$ cat config.mk
export PLATFORM = asap7
export DESIGN_NAME = pipe_exec_unit
export DESIGN_NICKNAME = d
export VERILOG_FILES = /design/src/rtl/pipe_exec_unit.sv
export SDC_FILE = /design/constraint.sdc
export NUM_CORES = 1
export LEC_CHECK = 0
export BUFFER_PORTS_ARGS = -buffer_cell BUFx4_ASAP7_75t_R
export CORE_MARGIN = 1
export CORE_UTILIZATION = 56
export CORNER = TC
export DETAILED_ROUTE_END_ITERATION = 12
export PLACE_DENSITY = 0.81
export SLEW_MARGIN = 10
export SYNTH_ARGS = -nofsm -noshare
export SYNTH_HDL_FRONTEND = slang
export SYNTH_SLANG_ARGS = --single-unit
$ cat constraint.sdc
# times in ps, capacitances in fF
create_clock -name clk -period 583 [get_ports clk]
set_clock_uncertainty 10 [all_clocks]
set_input_delay 29.15 -clock clk [delete_from_list [all_inputs] [get_ports clk]]
set_output_delay 29.15 -clock clk [all_outputs]
set_load 1 [all_outputs]
$ cat src/rtl/pipe_exec_unit.sv
// Single-issue execute stage: registered ALU result plus branch/jump resolution.
// Define PIPE_EXEC_MUL_EN to build the serial shift-add multiplier for alu_op 10.
module pipe_exec_unit #(
  parameter int XLEN = 32,
  parameter int SHW  = $clog2(XLEN)
) (
  input  logic            clk,
  input  logic            rst,
  input  logic            flush,
  input  logic            in_valid,
  output logic            in_ready,
  input  logic [3:0]      alu_op,
  input  logic [2:0]      br_op,
  input  logic [XLEN-1:0] a,
  input  logic [XLEN-1:0] b,
  input  logic [XLEN-1:0] pc,
  input  logic [XLEN-1:0] offset,
  output logic            out_valid,
  input  logic            out_ready,
  output logic [XLEN-1:0] result,
  output logic            redirect,
  output logic [XLEN-1:0] redirect_pc
);

  localparam logic [3:0] OP_ADD  = 4'd0;
  localparam logic [3:0] OP_SUB  = 4'd1;
  localparam logic [3:0] OP_SLL  = 4'd2;
  localparam logic [3:0] OP_SRL  = 4'd3;
  localparam logic [3:0] OP_SRA  = 4'd4;
  localparam logic [3:0] OP_AND  = 4'd5;
  localparam logic [3:0] OP_OR   = 4'd6;
  localparam logic [3:0] OP_XOR  = 4'd7;
  localparam logic [3:0] OP_SLT  = 4'd8;
  localparam logic [3:0] OP_SLTU = 4'd9;

  localparam logic [2:0] BR_BEQ  = 3'd1;
  localparam logic [2:0] BR_BNE  = 3'd2;
  localparam logic [2:0] BR_BLT  = 3'd3;
  localparam logic [2:0] BR_BGE  = 3'd4;
  localparam logic [2:0] BR_JAL  = 3'd5;
  localparam logic [2:0] BR_JALR = 3'd6;

  logic            r_out_valid;
  logic            r_redirect;
  logic [XLEN-1:0] r_result;
  logic [XLEN-1:0] r_redirect_pc;

  logic [SHW-1:0]  w_shamt;
  logic [XLEN-1:0] w_pc4;
  logic [XLEN-1:0] w_br_tgt;
  logic [XLEN-1:0] w_jsum;
  logic [XLEN-1:0] w_alu;
  logic [XLEN-1:0] w_res;
  logic [XLEN-1:0] w_target;
  logic            w_redir;
  logic            w_fire;
  logic            w_busy;
  logic            w_is_mul;
  logic            w_mul_done;
  logic [XLEN-1:0] w_mul_res;
  logic [XLEN-1:0] w_mul_pc4;

  assign w_shamt  = b[SHW-1:0];
  assign w_pc4    = pc + XLEN'(4);
  assign w_br_tgt = pc + offset;
  assign w_jsum   = a + offset;
  assign in_ready = !w_busy && (!r_out_valid || out_ready);
  assign w_fire   = in_valid && in_ready && !flush;

  always_comb begin
    w_alu = '0;
    case (alu_op)
      OP_ADD:  w_alu = a + b;
      OP_SUB:  w_alu = a - b;
      OP_SLL:  w_alu = a << w_shamt;
      OP_SRL:  w_alu = a >> w_shamt;
      OP_SRA:  w_alu = $signed(a) >>> w_shamt;
      OP_AND:  w_alu = a & b;
      OP_OR:   w_alu = a | b;
      OP_XOR:  w_alu = a ^ b;
      OP_SLT:  w_alu = {{(XLEN-1){1'b0}}, $signed(a) < $signed(b)};
      OP_SLTU: w_alu = {{(XLEN-1){1'b0}}, a < b};
      default: w_alu = '0;
    endcase
  end

  // Branch conditions compare the raw operands, independent of alu_op.
  always_comb begin
    w_redir  = 1'b0;
    w_target = w_pc4;
    w_res    = w_alu;
    case (br_op)
      BR_BEQ:  w_redir = (a == b);
      BR_BNE:  w_redir = (a != b);
      BR_BLT:  w_redir = ($signed(a) < $signed(b));
      BR_BGE:  w_redir = ($signed(a) >= $signed(b));
      BR_JAL:  begin w_redir = 1'b1; w_res = w_pc4; end
      BR_JALR: begin w_redir = 1'b1; w_res = w_pc4; end
      default: w_redir = 1'b0;
    endcase
    if (w_redir)
      w_target = (br_op == BR_JALR) ? {w_jsum[XLEN-1:1], 1'b0} : w_br_tgt;
  end

`ifdef PIPE_EXEC_MUL_EN
  typedef enum logic [1:0] {S_IDLE, S_RUN, S_DONE} state_t;

  state_t          r_state;
  state_t          w_next;
  logic [XLEN-1:0] r_mcand;
  logic [XLEN-1:0] r_mplier;
  logic [XLEN-1:0] r_acc;
  logic [XLEN-1:0] r_mpc4;
  logic [SHW-1:0]  r_cnt;
  logic [XLEN-1:0] w_acc_next;

  assign w_is_mul   = (alu_op == 4'd10);
  assign w_busy     = (r_state == S_RUN);
  assign w_acc_next = r_acc + (r_mplier[0] ? r_mcand : '0);
  // Last iteration's partial sum goes straight to the output register.
  assign w_mul_done = w_busy && (r_cnt == '1);
  assign w_mul_res  = w_acc_next;
  assign w_mul_pc4  = r_mpc4;

  always_comb begin
    w_next = r_state;
    case (r_state)
      S_IDLE, S_DONE: begin
        if (w_fire)
          w_next = w_is_mul ? S_RUN : S_IDLE;
        else if (r_state == S_DONE && out_ready)
          w_next = S_IDLE;
      end
      S_RUN:   if (w_mul_done) w_next = S_DONE;
      default: w_next = S_IDLE;
    endcase
    if (flush) w_next = S_IDLE;
  end

  always_ff @(posedge clk) begin
    if (rst) begin
      r_state  <= S_IDLE;
      r_mcand  <= '0;
      r_mplier <= '0;
      r_acc    <= '0;
      r_mpc4   <= '0;
      r_cnt    <= '0;
    end else begin
      r_state <= w_next;
      if (w_fire && w_is_mul) begin
        r_mcand  <= a;
        r_mplier <= b;
        r_acc    <= '0;
        r_mpc4   <= w_pc4;
        r_cnt    <= '0;
      end else if (w_busy) begin
        r_mcand  <= r_mcand << 1;
        r_mplier <= r_mplier >> 1;
        r_acc    <= w_acc_next;
        r_cnt    <= r_cnt + 1'b1;
      end
    end
  end
`else
  assign w_is_mul   = 1'b0;
  assign w_busy     = 1'b0;
  assign w_mul_done = 1'b0;
  assign w_mul_res  = '0;
  assign w_mul_pc4  = '0;
`endif

  always_ff @(posedge clk) begin
    if (rst) begin
      r_out_valid   <= 1'b0;
      r_redirect    <= 1'b0;
      r_result      <= '0;
      r_redirect_pc <= '0;
    end else if (flush) begin
      r_out_valid <= 1'b0;
      r_redirect  <= 1'b0;
    end else if (w_mul_done) begin
      r_out_valid   <= 1'b1;
      r_result      <= w_mul_res;
      r_redirect    <= 1'b0;
      r_redirect_pc <= w_mul_pc4;
    end else if (w_fire) begin
      r_out_valid <= !w_is_mul;
      r_redirect  <= w_is_mul ? 1'b0 : w_redir;
      if (!w_is_mul) begin
        r_result      <= w_res;
        r_redirect_pc <= w_target;
      end
    end else if (r_out_valid && out_ready) begin
      r_out_valid <= 1'b0;
    end
  end

  assign out_valid   = r_out_valid;
  assign result      = r_result;
  assign redirect    = r_redirect;
  assign redirect_pc = r_redirect_pc;

endmodule

== Word level (Yosys, flattened, before mapping) ==
Cells that the tools add are included.

* Flip-flop bits (word level): 66
* Input bits: 140
* Output and inout port bits: 67
* Word-level logic and storage cells: 54

* Add/sub/neg operators: 5
* Order comparisons: 3
* Equal/unequal tests: 17
* Shifts and indexed selects: 3
* Muxes and demuxes: 7
* Bitwise gates (word level): 4
* Reduce and logical (&&, ||, !) cells: 11

{| class="wikitable"
|+ Operator list
! cell !! number
|-
| case mux 32 bit (10 select lines) || 1
|-
| adder 32 bit || 3
|-
| two-way mux 32 bit || 3
|-
| < comparator 32 bit || 2
|-
| adder 32 x 3 -> 32 bit (second input constant) || 1
|-
| AND 32 bit || 1
|-
| equality test 32 bit || 1
|-
| greater-or-equal comparator 32 bit || 1
|-
| inequality test 32 bit || 1
|-
| OR 32 bit || 1
|-
| left shift 32 x 5 -> 32 bit || 1
|-
| right shift 32 x 5 -> 32 bit || 1
|-
| >>> shifter 32 x 5 -> 32 bit || 1
|-
| subtractor 32 bit || 1
|-
| bitwise XOR 32 bit || 1
|-
| equality test 4 x 3 -> 1 bit (second input constant) || 4
|-
| equality test 3 bit (second input constant) || 3
|-
| equality test 4 x 2 -> 1 bit (second input constant) || 2
|-
| equality test 4 bit (second input constant) || 2
|-
| equality test 3 x 2 -> 1 bit (second input constant) || 2
|-
| case mux 1 bit (5 select lines) || 1
|-
| equality test 4 x 1 -> 1 bit (second input constant) || 1
|-
| zero test 4 bit || 1
|-
| OR reduction 2 bit || 2
|-
| 8 further kinds || 12
|}

== Longest topological paths before layout ==
* Depth in word-level cells: 5
* Gate-level depth with buffers: 17
* Mapped depth without buffers: 15

== Least setup slack after synthesis ==
No wires, ideal clock.

* Kind: input to register
* Start: input port a[2]
* End: register r_redirect_pc[16] (netlist: redirect_pc[16])
* Setup time: 20.1 ps
* Arrival time: 549.9 ps
* Data required time: 552.9 ps
* Slack: 3.0 ps
* Cell stages on the path: 16
* Path buffers: 3
* Cells stage by stage: BUFx2 > BUFx2 > INVx1 > OA222x2 > AO21x1 > OA211x2 > OAI21x1 > AOI221x1 > OA21x2 > FAx1 > OA211x2 > AOI221x1 > BUFx3 > OA211x2 > AOI21x1 > OA211x2

* Word-level cells in the longest chain between the ends: 3
* Elaborated cells between the ends (all ways): 8
* Classes of those cells: 1 x add/sub; 2 x order compare; 2 x eq/ne; 3 x mux

{| class="wikitable"
|+ Ends and longest elaborated chain
! item !! RTL line !! RTL
|-
| start: declaration || 14 || <nowiki>input logic [XLEN-1:0] a,</nowiki>
|-
| < comparator 32 bit (tied with other cells) || 95 || <nowiki>BR_BLT: w_redir = ($signed(a) < $signed(b));</nowiki>
|-
| case mux 1 bit (5 select lines) or two-way mux 32 bit (tied branches) || 92, 102 ||
|-
| two-way mux 32 bit * || 101 || <nowiki>if (w_redir)</nowiki>
|-
| end signal: assignment || 185 || <nowiki>r_redirect_pc <= w_mul_pc4;</nowiki>
|-
| end signal: assignment || 191 || <nowiki>r_redirect_pc <= w_target;</nowiki>
|-
| end: declaration || 46 || <nowiki>logic [XLEN-1:0] r_redirect_pc;</nowiki>
|}

Mark *: on every way between the ends. The rest lies on a longest branch, timed or not.
A chain may end at the register's enable or synchronous reset.

== Worst setup path after layout ==
* Start: input port b[0]
* End: register r_result[24] (netlist: result[24])

* Word-level cells in the longest chain between the ends: 3
* Elaborated cells between the ends (all ways): 7
* Classes of those cells: 2 x add/sub; 3 x shift; 2 x mux

{| class="wikitable"
|+ Ends and longest elaborated chain
! item !! RTL line !! RTL
|-
| start: declaration || 15 || <nowiki>input logic [XLEN-1:0] b,</nowiki>
|-
| subtractor 32 bit (tied with other cells) || 74 || <nowiki>OP_SUB: w_alu = a - b;</nowiki>
|-
| case mux 32 bit (10 select lines) * || 72 || <nowiki>case (alu_op)</nowiki>
|-
| two-way mux 32 bit * || 92 || <nowiki>case (br_op)</nowiki>
|-
| end signal: assignment || 183 || <nowiki>r_result <= w_mul_res;</nowiki>
|-
| end signal: assignment || 190 || <nowiki>r_result <= w_res;</nowiki>
|-
| end: declaration || 45 || <nowiki>logic [XLEN-1:0] r_result;</nowiki>
|}

Marks and branches as above.

==> results.yml <==
power_and_ir_drop:
  power_frac_comb_pct: 68.3
  seqPwrFrac_pct: 15.9
  p_clk_share_pct: 15.7
  p_sw_share_pct: 40.4
  p_int_mw: 0.574
  p_total_mw: 0.963
  power_density_nw_per_um2: 3310
  worst_ir_drop_vdd_uv: 3780
  power.leakage_nw: 242
  p_sw_mw: 0.389
min_path:
  hold_start: "rst"
  min_path_type: "primary input to register"
  worstHoldEndpoint: "redirect_pc[27]$_SDFFE_PP0P_"
  hold_depth: 2
logic_synthesis:
  ys_warn_count: 1
  syn_inst: 2481
  yosys_most_used_dff: "DFFHQNx1"
  synth_area_sq_um: 272
  syn_avg_cell_area_sq_um: 0.110
  synth_cell_type_count: 44
  synth_fp_nets: 2627
  async_flop_share_pct: 0
  seq_area_frac_synth_pct: 7.08
  ys_ff_latch: 66
clock_tree:
  clkLatencyLatePin_ps: 54
  cts_max_level: 3
  tritoncts: "done"
  postCtsSetupBuffers: 0
  cts-root-buf: "BUFx8"
  clk_pin_slew_ps: 16
  clkSinkCount: 66
  clk_path_buf_depth: 2
  numCtsBuffers: 9
worst_setup_path:
  crit_fanout: 143
  worstReg2RegStart: "out_valid$_SDFFE_PP0P_"
  critPathLaunchType: "primary input"
  cp-end-kind: "register"
  critical_path_class: "primary input to register"
  reg2reg_slack_ps: 223
  r2r-end: "redirect_pc[4]$_SDFFE_PP0P_"
  rr_worst_depth: 8
  worstPathArrival_ps: 565
  cp.required_ps: 621
route:
  wl_per_cell_um: 3.22
  firstDrtPassIters: 4
  vias: 25668
  ant_nets: 0
  wirelength_um: 8730
  drc: 0
  vias_per_cell: 9.45
  drt_iter0_drc: 773
placed_design:
  dp_slack_ps: 27.6
  place_area_sq_um: 288
  gp_congestion: 0.692
  port-buffer-count: 206
  place_inst: 2698
  hpwl_um: 7130
timing:
  worstMarginPinSlew_ps: 248
  holdWs_ps: 0.949
  timing.fmax_ghz: 1.90
  setup_tns_ps: 0
  setup_viol: 0
  min_period_over_period_pct: 90.4
  rsz0062_at_grt: "false"
  slew_headroom_pct: 22.6
  hold_viol_final: 0
  fin_crit_ps: 527
  timing.final.ws_setup_ps: 55.8
  finalMaxSlewViolations: 0
final_layout:
  finalInstanceArea_sq_um: 291
  fin_util_pct: 60.5
  drive_gt1_share_pct: 51.7
  finalNetCount: 2694
  syn2layout_area_growth_pct: 6.99
  final_cells: 2715
  n_antenna_cell: 0
floorplanning:
  ios: 207
  initial_utilization_pct: 56.6
  rows: 81
  die_h_um: 24.0
  dieArea_sq_um: 578
  fp.dieW_um: 24.0
  core_area_sq_um: 481
grt:
  grt_pass1_wl_um: 12700
  track_usage_pct: 17.3
  grt_max_degree: 144
  grt_pass1_vias: 22247
  grt-ovfl-total: 0
run:
  cap_violations: 0
run_status:
  status: "complete, no violations"
-- cells in the mapped netlist (70+ instances only) --
master   count  area share [%]
AND2x2     285             9.2
BUFx2      215             5.8
OA21x2     126             4.7
NOR2x1      74             2.4
XNOR2x2    113             6.7
INVx1      170             2.7
AND3x1      70             2.3
XOR2x2     102             6.0
OA211x2    158             6.8
MAJx2      124             6.0
AO21x1     287             9.2
NAND2x1    141             4.5
OR3x1       72             2.3
-- per-layer routing --
metal / vias up / global-route usage, % / part of all wire, % / routed length (um)
M5: 0 / 5.29 / 5.2 / 453
M3: 2658 / 37.1 / 50 / 4350
M2: 13595 / 37.0 / 29 / 2550
M7: - / 0 / 0 / 0
M6: 0 / 0 / 0 / 0
M4: 377 / 4.30 / 16 / 1380
M1: 9038 / - / - / -
-- placed cells by master (no fill, tap or decap), drive strengths merged --
cell type | netlist | final
AND3 | 71 | 71
BUF | 225 | 296
AO31 | 21 | 21
XNOR2 | 113 | 113
OA31 | 9 | 9
NOR3 | 6 | 6
MAJ | 124 | 124
AOI21 | 51 | 51
OA22 | 23 | 23
OA221 | 4 | 4
AOI221 | 16 | 16
OR3 | 72 | 72
OA222 | 4 | 4
OR5 | 4 | 4
NAND2 | 141 | 141
XOR2 | 102 | 102
NOR2 | 74 | 74
AO22 | 10 | 10
AO221 | 64 | 64
OA33 | 4 | 4
NAND3 | 3 | 3
OR4 | 16 | 16
AO211 | 7 | 7
OAI22 | 24 | 24
AOI211 | 24 | 24
OA21 | 126 | 126
DFFHQN | 66 | 66
OA211 | 158 | 158
OAI21 | 54 | 54
AND5 | 6 | 6
AND4 | 35 | 35
FA | 6 | 6
OR2 | 38 | 38
INV | 170 | 171
AOI22 | 8 | 8
AO21 | 287 | 287
AND2 | 286 | 286
AO32 | 29 | 29
-- layout make-up --
| type | count | area, sq um |
|---|---|---|
| Sequential cell | 66 | 19.2 |
| Clock buffer | 15 | 2.77 |
| Clock inverter | 1 | 0.102 |
| Inverter | 170 | 7.45 |
| Fill cell | 2498 | 190 |
| Multi-Input combinational cell | 2020 | 229 |
| Timing Repair Buffer | 281 | 28.0 |
| Tap cell | 162 | 4.72 |
-- cell families after synthesis --
group	share of synthesized area (%)
buffers and inverters	8.83
DFF	7.08
xor gates and xnor gates	12.7
and+or+nand+nor	24.9
AOI/OAI and AO/OA	40.0
adders and majority gates	6.44
-- critical path, cell delays in order --
cell and delay, ps:
BUFx4 23, BUFx10 39, AND2x2 51, FAx1 44
OR2x2 38, AOI221x1 21, OR4x1 59, AND2x2 31
OAI21x1 22, AO211x2 45, AOI221x1 28, AO22x1 35
OR3x1 30, AO32x1 32
-- flip-flops by register name, summed over array words and instances (netlist names) --
signal / flops
result: 32
out_valid: 1
redirect: 1
redirect_pc: 32
-- repair_timing --
action / 4_1_cts / 5_1_grt
hold buffers: 1 / 0
gates resized for setup: 0 / 0
endpoints found under the hold margin: 1 / 0
-- power by group through the flow --
| stage | Clock, mW | Combinational [mW] | Sequential [mW] |
|---|---|---|---|
| after floorplan | 0 | 0.527 | 0.157 |
| after global placement | 0 | 0.640 | 0.158 |
| after detailed placement | 0 | 0.645 | 0.158 |
| after CTS | 0.151 | 0.647 | 0.154 |
| after global routing | 0.156 | 0.674 | 0.154 |
| final | 0.152 | 0.658 | 0.154 |
-- worst max-delay path by stage --
stage               from  cells after the start                           end
floorplan           a[2]                     16  redirect_pc[16]$_SDFFE_PP0P_
global placement    b[1]                     13       result[24]$_SDFFE_PP0P_
detailed placement  b[1]                     13       result[24]$_SDFFE_PP0P_
CTS                 b[1]                     13       result[24]$_SDFFE_PP0P_
global route        b[0]                     14       result[24]$_SDFFE_PP0P_
finish              b[0]                     14       result[24]$_SDFFE_PP0P_
No activity file was read; power rests on OpenSTA's default activity.
